## config.mk

```make
export PLATFORM = ihp-sg13g2
export DESIGN_NAME = pbit_bias_lut_pipe
export DESIGN_NICKNAME = d
export VERILOG_FILES = /design/src/rtl/pbit_bias_lut_pipe.sv
export SDC_FILE = /design/constraint.sdc
export NUM_CORES = 2
export LEC_CHECK = 0
export BUFFER_PORTS_ARGS = -buffer_cell sg13g2_buf_2
export CORE_UTILIZATION = 45
export CTS_BUF_LIST = sg13g2_buf_16
export DETAILED_ROUTE_END_ITERATION = 12
export GPL_TIMING_DRIVEN = 0
export HOLD_SLACK_MARGIN = 0.05
export SYNTH_ARGS = -nofsm -noshare
export SYNTH_HDL_FRONTEND = slang
export SYNTH_SLANG_ARGS = --single-unit
```

## constraint.sdc

```tcl
create_clock -name clk -period 3.1 [get_ports clk]
set_input_delay 0.31 -clock clk [delete_from_list [all_inputs] [get_ports clk]]
set_output_delay 0.31 -clock clk [all_outputs]
set_load 0.02 [all_outputs]
```

## src/rtl/pbit_bias_lut_pipe.sv

```systemverilog
// Pipelined p-bit activation: |I| scaled by a beta shift indexes a loadable threshold
// table, and the threshold is compared against an RNG word with sign symmetry.
module pbit_bias_lut_pipe #(
    parameter int I_BIT_WIDTH   = 6,
    parameter int RNG_BIT_WIDTH = 32,
    parameter int LUT_DEPTH     = 2 ** (I_BIT_WIDTH - 1),
    parameter int BETA_W        = 2
) (
    input  logic                     clk,
    input  logic                     rst,
    input  logic                     in_valid,
    input  logic [I_BIT_WIDTH-1:0]   i_in,
    input  logic [RNG_BIT_WIDTH-1:0] rng_in,
    input  logic [BETA_W-1:0]        beta_shift,
    input  logic                     lut_we,
    input  logic [I_BIT_WIDTH-2:0]   lut_addr,
    input  logic [RNG_BIT_WIDTH-1:0] lut_wdata,
    output logic                     out_valid,
    output logic                     spin_out
);

    localparam int IDX_W  = I_BIT_WIDTH - 1;
    localparam int SHMAX  = (2 ** BETA_W) - 1;
    localparam int WIDE_W = IDX_W + SHMAX;
    localparam logic [RNG_BIT_WIDTH-1:0] MID_C  = {1'b1, {(RNG_BIT_WIDTH-1){1'b0}}};
    localparam logic [RNG_BIT_WIDTH-1:0] ONES_C = {RNG_BIT_WIDTH{1'b1}};
    localparam logic [I_BIT_WIDTH-1:0]   ONE_C  = {{(I_BIT_WIDTH-1){1'b0}}, 1'b1};

    logic [RNG_BIT_WIDTH-1:0] lut_r [LUT_DEPTH];

    logic [I_BIT_WIDTH-1:0]   neg_s;
    logic [IDX_W-1:0]         mag_s;
    logic [WIDE_W-1:0]        wide_s;
    logic [IDX_W-1:0]         idx_s;

    logic                     s0_valid_r;
    logic                     s0_sign_r;
    logic [IDX_W-1:0]         s0_idx_r;
    logic [RNG_BIT_WIDTH-1:0] s0_rng_r;

    logic                     s1_valid_r;
    logic                     s1_sign_r;
    logic [RNG_BIT_WIDTH-1:0] s1_rng_r;
    logic [RNG_BIT_WIDTH-1:0] s1_thr_r;

    // Magnitude, beta scaling and clamp to the last table entry
    always_comb begin
        neg_s  = (~i_in) + ONE_C;
        mag_s  = {IDX_W{1'b0}};
        wide_s = {WIDE_W{1'b0}};
        idx_s  = {IDX_W{1'b0}};
        if (i_in[I_BIT_WIDTH-1]) begin
            // Negating the most negative code wraps back to itself, so clamp it
            if (neg_s[I_BIT_WIDTH-1]) begin
                mag_s = {IDX_W{1'b1}};
            end else begin
                mag_s = neg_s[IDX_W-1:0];
            end
        end else begin
            mag_s = i_in[IDX_W-1:0];
        end
        wide_s = {{SHMAX{1'b0}}, mag_s} << beta_shift;
        if (|wide_s[WIDE_W-1:IDX_W]) begin
            idx_s = {IDX_W{1'b1}};
        end else begin
            idx_s = wide_s[IDX_W-1:0];
        end
    end

    // Threshold table: defaults on reset, otherwise single-port write
    always_ff @(posedge clk) begin
        if (rst) begin
            for (int k = 0; k < LUT_DEPTH; k++) begin
                lut_r[k] <= ONES_C;
            end
            lut_r[0] <= MID_C;
        end else if (lut_we) begin
            lut_r[lut_addr] <= lut_wdata;
        end
    end

    // Stage 0: capture sign, clamped index and RNG word
    always_ff @(posedge clk) begin
        if (rst) begin
            s0_valid_r <= 1'b0;
            s0_sign_r  <= 1'b0;
            s0_idx_r   <= {IDX_W{1'b0}};
            s0_rng_r   <= {RNG_BIT_WIDTH{1'b0}};
        end else begin
            s0_valid_r <= in_valid;
            if (in_valid) begin
                s0_sign_r <= i_in[I_BIT_WIDTH-1];
                s0_idx_r  <= idx_s;
                s0_rng_r  <= rng_in;
            end
        end
    end

    // Stage 1: table read sees the pre-write value on a same-cycle collision
    always_ff @(posedge clk) begin
        if (rst) begin
            s1_valid_r <= 1'b0;
            s1_sign_r  <= 1'b0;
            s1_rng_r   <= {RNG_BIT_WIDTH{1'b0}};
            s1_thr_r   <= {RNG_BIT_WIDTH{1'b0}};
        end else begin
            s1_valid_r <= s0_valid_r;
            s1_sign_r  <= s0_sign_r;
            s1_rng_r   <= s0_rng_r;
            s1_thr_r   <= lut_r[s0_idx_r];
        end
    end

    // Stage 2: sign-symmetric compare; spin holds while no result is valid
    always_ff @(posedge clk) begin
        if (rst) begin
            out_valid <= 1'b0;
            spin_out  <= 1'b0;
        end else begin
            out_valid <= s1_valid_r;
            if (s1_valid_r) begin
                if (s1_sign_r) begin
                    spin_out <= (s1_rng_r >= s1_thr_r);
                end else begin
                    spin_out <= (s1_rng_r < s1_thr_r);
                end
            end
        end
    end

endmodule

```

==> flow_summary_export.csv <==
group,metric,value,unit
outcome,status,"finished, violations left",
outcome,violations,"fanout limit",
routing,via_per_inst,6.79,
critical_path,slowest_stage,"buf_1",
logic_synthesis,synth-warning-count,1,
critical_path,cp.depth,8,
timing,drv_fanout,1,
power,powerDensity,293,mW/mm2
clocking,post_cts.repair.setup_buffers,0,
logic_synthesis,ys_seq_area_share,56.9,%
finish,area_growth,23.6,%
placement,place_ws,0.103,ns
finish,n_antenna_cell,0,
grt,gr-total-overflow,0,
critical_path,path_cells,"buf_1, buf_2, buf_1, buf_2, buf_2, mux4_1, nand2b_1, a21oi_1",
finish,seq_area,0.0554,mm2
timing,rsz0062_at_grt,"no",
routing,routed_wl,298,mm
floorplan,ios,83,
routing,num_vias,44800,
logic_synthesis,syn_inst,4611,
clocking,clock_latency,0.42,ns
floorplan,dieArea,0.250,mm2
finish,fin_nets,6669,
timing,worstMarginPinSlew,0.989,ns
clocking,h-tree-depth,5,
logic_synthesis,syn_area,0.0974,mm2
critical_path,cp-start-kind,"flop",
finish,utilization,56.2,%
floorplan,coreArea,0.214,mm2
placement,dp_hpwl,248,mm
logic_synthesis,synth_top_area_share,56.9,%
placement,routabilityCongestion,0.498,
timing,setup_viol,0,
critical_path,max_stage_delay,0.53,ns
critical_path,worstPathArrival,3.06,ns
min_path,hold_path_end,"s0_idx_r[3]$_SDFFE_PP0P_",
critical_path,rrSetupSlack,0.28,ns
power,leakage,6720,nW
grt,grt_pass1_wl,403,mm
timing,setup-tns-final,0,ns
critical_path,cp_common_cell,"buf_2",
power,ir_drop,7.63,mV
routing,dr.first_iter.drc_count,4163,
grt,gr-usage-all-layers,15.0,%
timing,maxSlewViolCount,0,
floorplan,rows,122,
critical_path,critPathMaxFanout,8,
finish,multiInputGateArea,0.0352,mm2
floorplan,fp.dieW,500,um
logic_synthesis,ys_ff_latch,1131,
clocking,numClockSinks,1131,
timing,maxSlewHeadroom,60.6,%
grt,grt_max_degree,17,
floorplan,initial_core_util,45.5,%
critical_path,path_buf_inv,5,
routing,first_pass_iters,5,
clocking,cts_tree,"built",
logic_synthesis,synth_top_area_cell,"dfrbpq_1",
finish,fillers,11000,
routing,wl_per_cell,45.1,um
critical_path,worst_r2r_startpoint,"s0_idx_r[4]$_SDFFE_PP0P_",
critical_path,reg2reg_to,"s1_thr_r[28]$_SDFF_PP0_",
routing,ant_nets,0,
timing,clock.fmax,355,MHz
timing,hold_viol,0,
critical_path,cp-end-kind,"flop",
logic_synthesis,ys.flop_type,"dfrbpq_1",
critical_path,path_delay_family,"buffers and inverters",
min_path,holdPathStages,4,
critical_path,reg2reg_depth,8,
floorplan,num_tap_cells,0,
grt,first_global_vias,43300,
timing,clock_skew,0.0123,ns
clocking,cts_buffers,191,
run,drv_cap,0,
critical_path,worst-endpoint-required,3.34,ns
finish,layout_common_cells,"dfrbpq_1, tiehi, a21oi_1",
clocking,clockBufferDepth,4,
routing,drc,0,
min_path,hold_start,"beta_shift[1]",
placement,port_buffers,69,
timing,hold_ws,0.162,ns
timing,period_needed,2.82,ns
clocking,root_buffer,"buf_16",
timing,setup_slack,0.285,ns
clocking,path_clk_slew,0.02,ns
critical_path,critical_path_class,"flop to flop",
min_path,min_path_type,"input port to flop",
floorplan,die_h,500,um
grt,antenna_found_initial,1,
logic_synthesis,avgSynthCellArea,21.1,um2
timing,fin_crit_sh,90.8,%
logic_synthesis,synth_area_leaders,"dfrbpq_1, mux4_1, a21oi_1",
logic_synthesis,ys_types,36,
finish,drive_gt1_share,8.92,%
cell usage after synthesis, types with 3 or more instances:
library cell  number
a21oi_1          923
or2_1              4
nand2b_1          99
nand3b_1           4
nand4_1            7
nor2b_1           66
buf_8             77
nor2_1            37
dfrbpq_1        1131
nor4_1             8
a221oi_1           4
buf_4            123
o21ai_1          378
nand3_1           10
buf_16             3
buf_1            259
mux4_1           319
buf_2            103
xor2_1             5
mux2_1             3
xnor2_1            5
nand2_1          139
inv_1             46
nor3_1           840
how the worst max path moves through the flow:
stage	start	to	slack (ns)
final	s0_idx_r[4]$_SDFFE_PP0P_	s1_thr_r[28]$_SDFF_PP0_	0.28
after CTS	s0_idx_r[4]$_SDFFE_PP0P_	s1_thr_r[28]$_SDFF_PP0_	0.09
after detailed placement	s0_idx_r[4]$_SDFFE_PP0P_	s1_thr_r[28]$_SDFF_PP0_	0.10
after global routing	s0_idx_r[4]$_SDFFE_PP0P_	s1_thr_r[30]$_SDFF_PP0_	0.28
after global placement	s0_idx_r[4]$_SDFFE_PP0P_	s1_thr_r[28]$_SDFF_PP0_	0.93
after floorplan	rst	lut_r[1][23]$_SDFFCE_PN1P_	1.84
stage by stage:
step,instances,power (mW),cell area (um2)
after floorplan,5741,19.9,106000
after global placement,5810,20.6,106000
after detailed placement,6331,20.9,110000
after CTS,6600,35.1,120000
after global routing,6601,35.9,120000
final,6601,35.3,120000
power breakdown:
part	switching [mW]	total [mW]	internal, mW
registers	0.0712	18.3	18.2
logic	1.53	2.61	1.07
clock network	4.78	14.4	9.66
layer usage:
layer / up-vias / global-route usage (%) / wire (um)
Metal1: 21000 / - / -
Metal2: 21300 / 33.6 / 133000
Metal3: 2408 / 24.8 / 136000
Metal4: 106 / 1.89 / 25800
Metal5: - / 0.388 / 2820
logic make-up after synthesis:
kind of cell	synth area share [%]
AOI/OAI and AO/OA	12.2
and+or+nand+nor	11.2
DFF	56.9
buffers and inverters	6.98
muxes	12.5
xor gates and xnor gates	0.149
other	0.00745
state kept, by name, summed over array words and instances, names as in the netlist:
name        count
lut_r        1024
out_valid       1
s0_rng_r       32
s1_thr_r       32
s0_sign_r       1
spin_out        1
s0_valid_r      1
s1_rng_r       32
s1_sign_r       1
s1_valid_r      1
s0_idx_r        5
area by class of cell:
type	count	share of cell area, %
buffer	565	5.44
clock buffer	206	7.76
inverter	46	0.208
multi-input combinational	2868	29.2
sequential	1131	46.0
tie	1131	6.82
timing repair buffer	654	4.52
repair_timing:
item	4_1_cts	5_1_grt
gates resized for setup	0	1
hold buffers	63	0
endpoints found under the hold margin	63	0
setup endpoints to repair	0	3
worst min-delay path, stage by stage:
cell,delay [ns]
buf_1,0.06
a221oi_1,0.05
a21oi_1,0.05
a21oi_1,0.08
(Power assumes the default switching activity.)
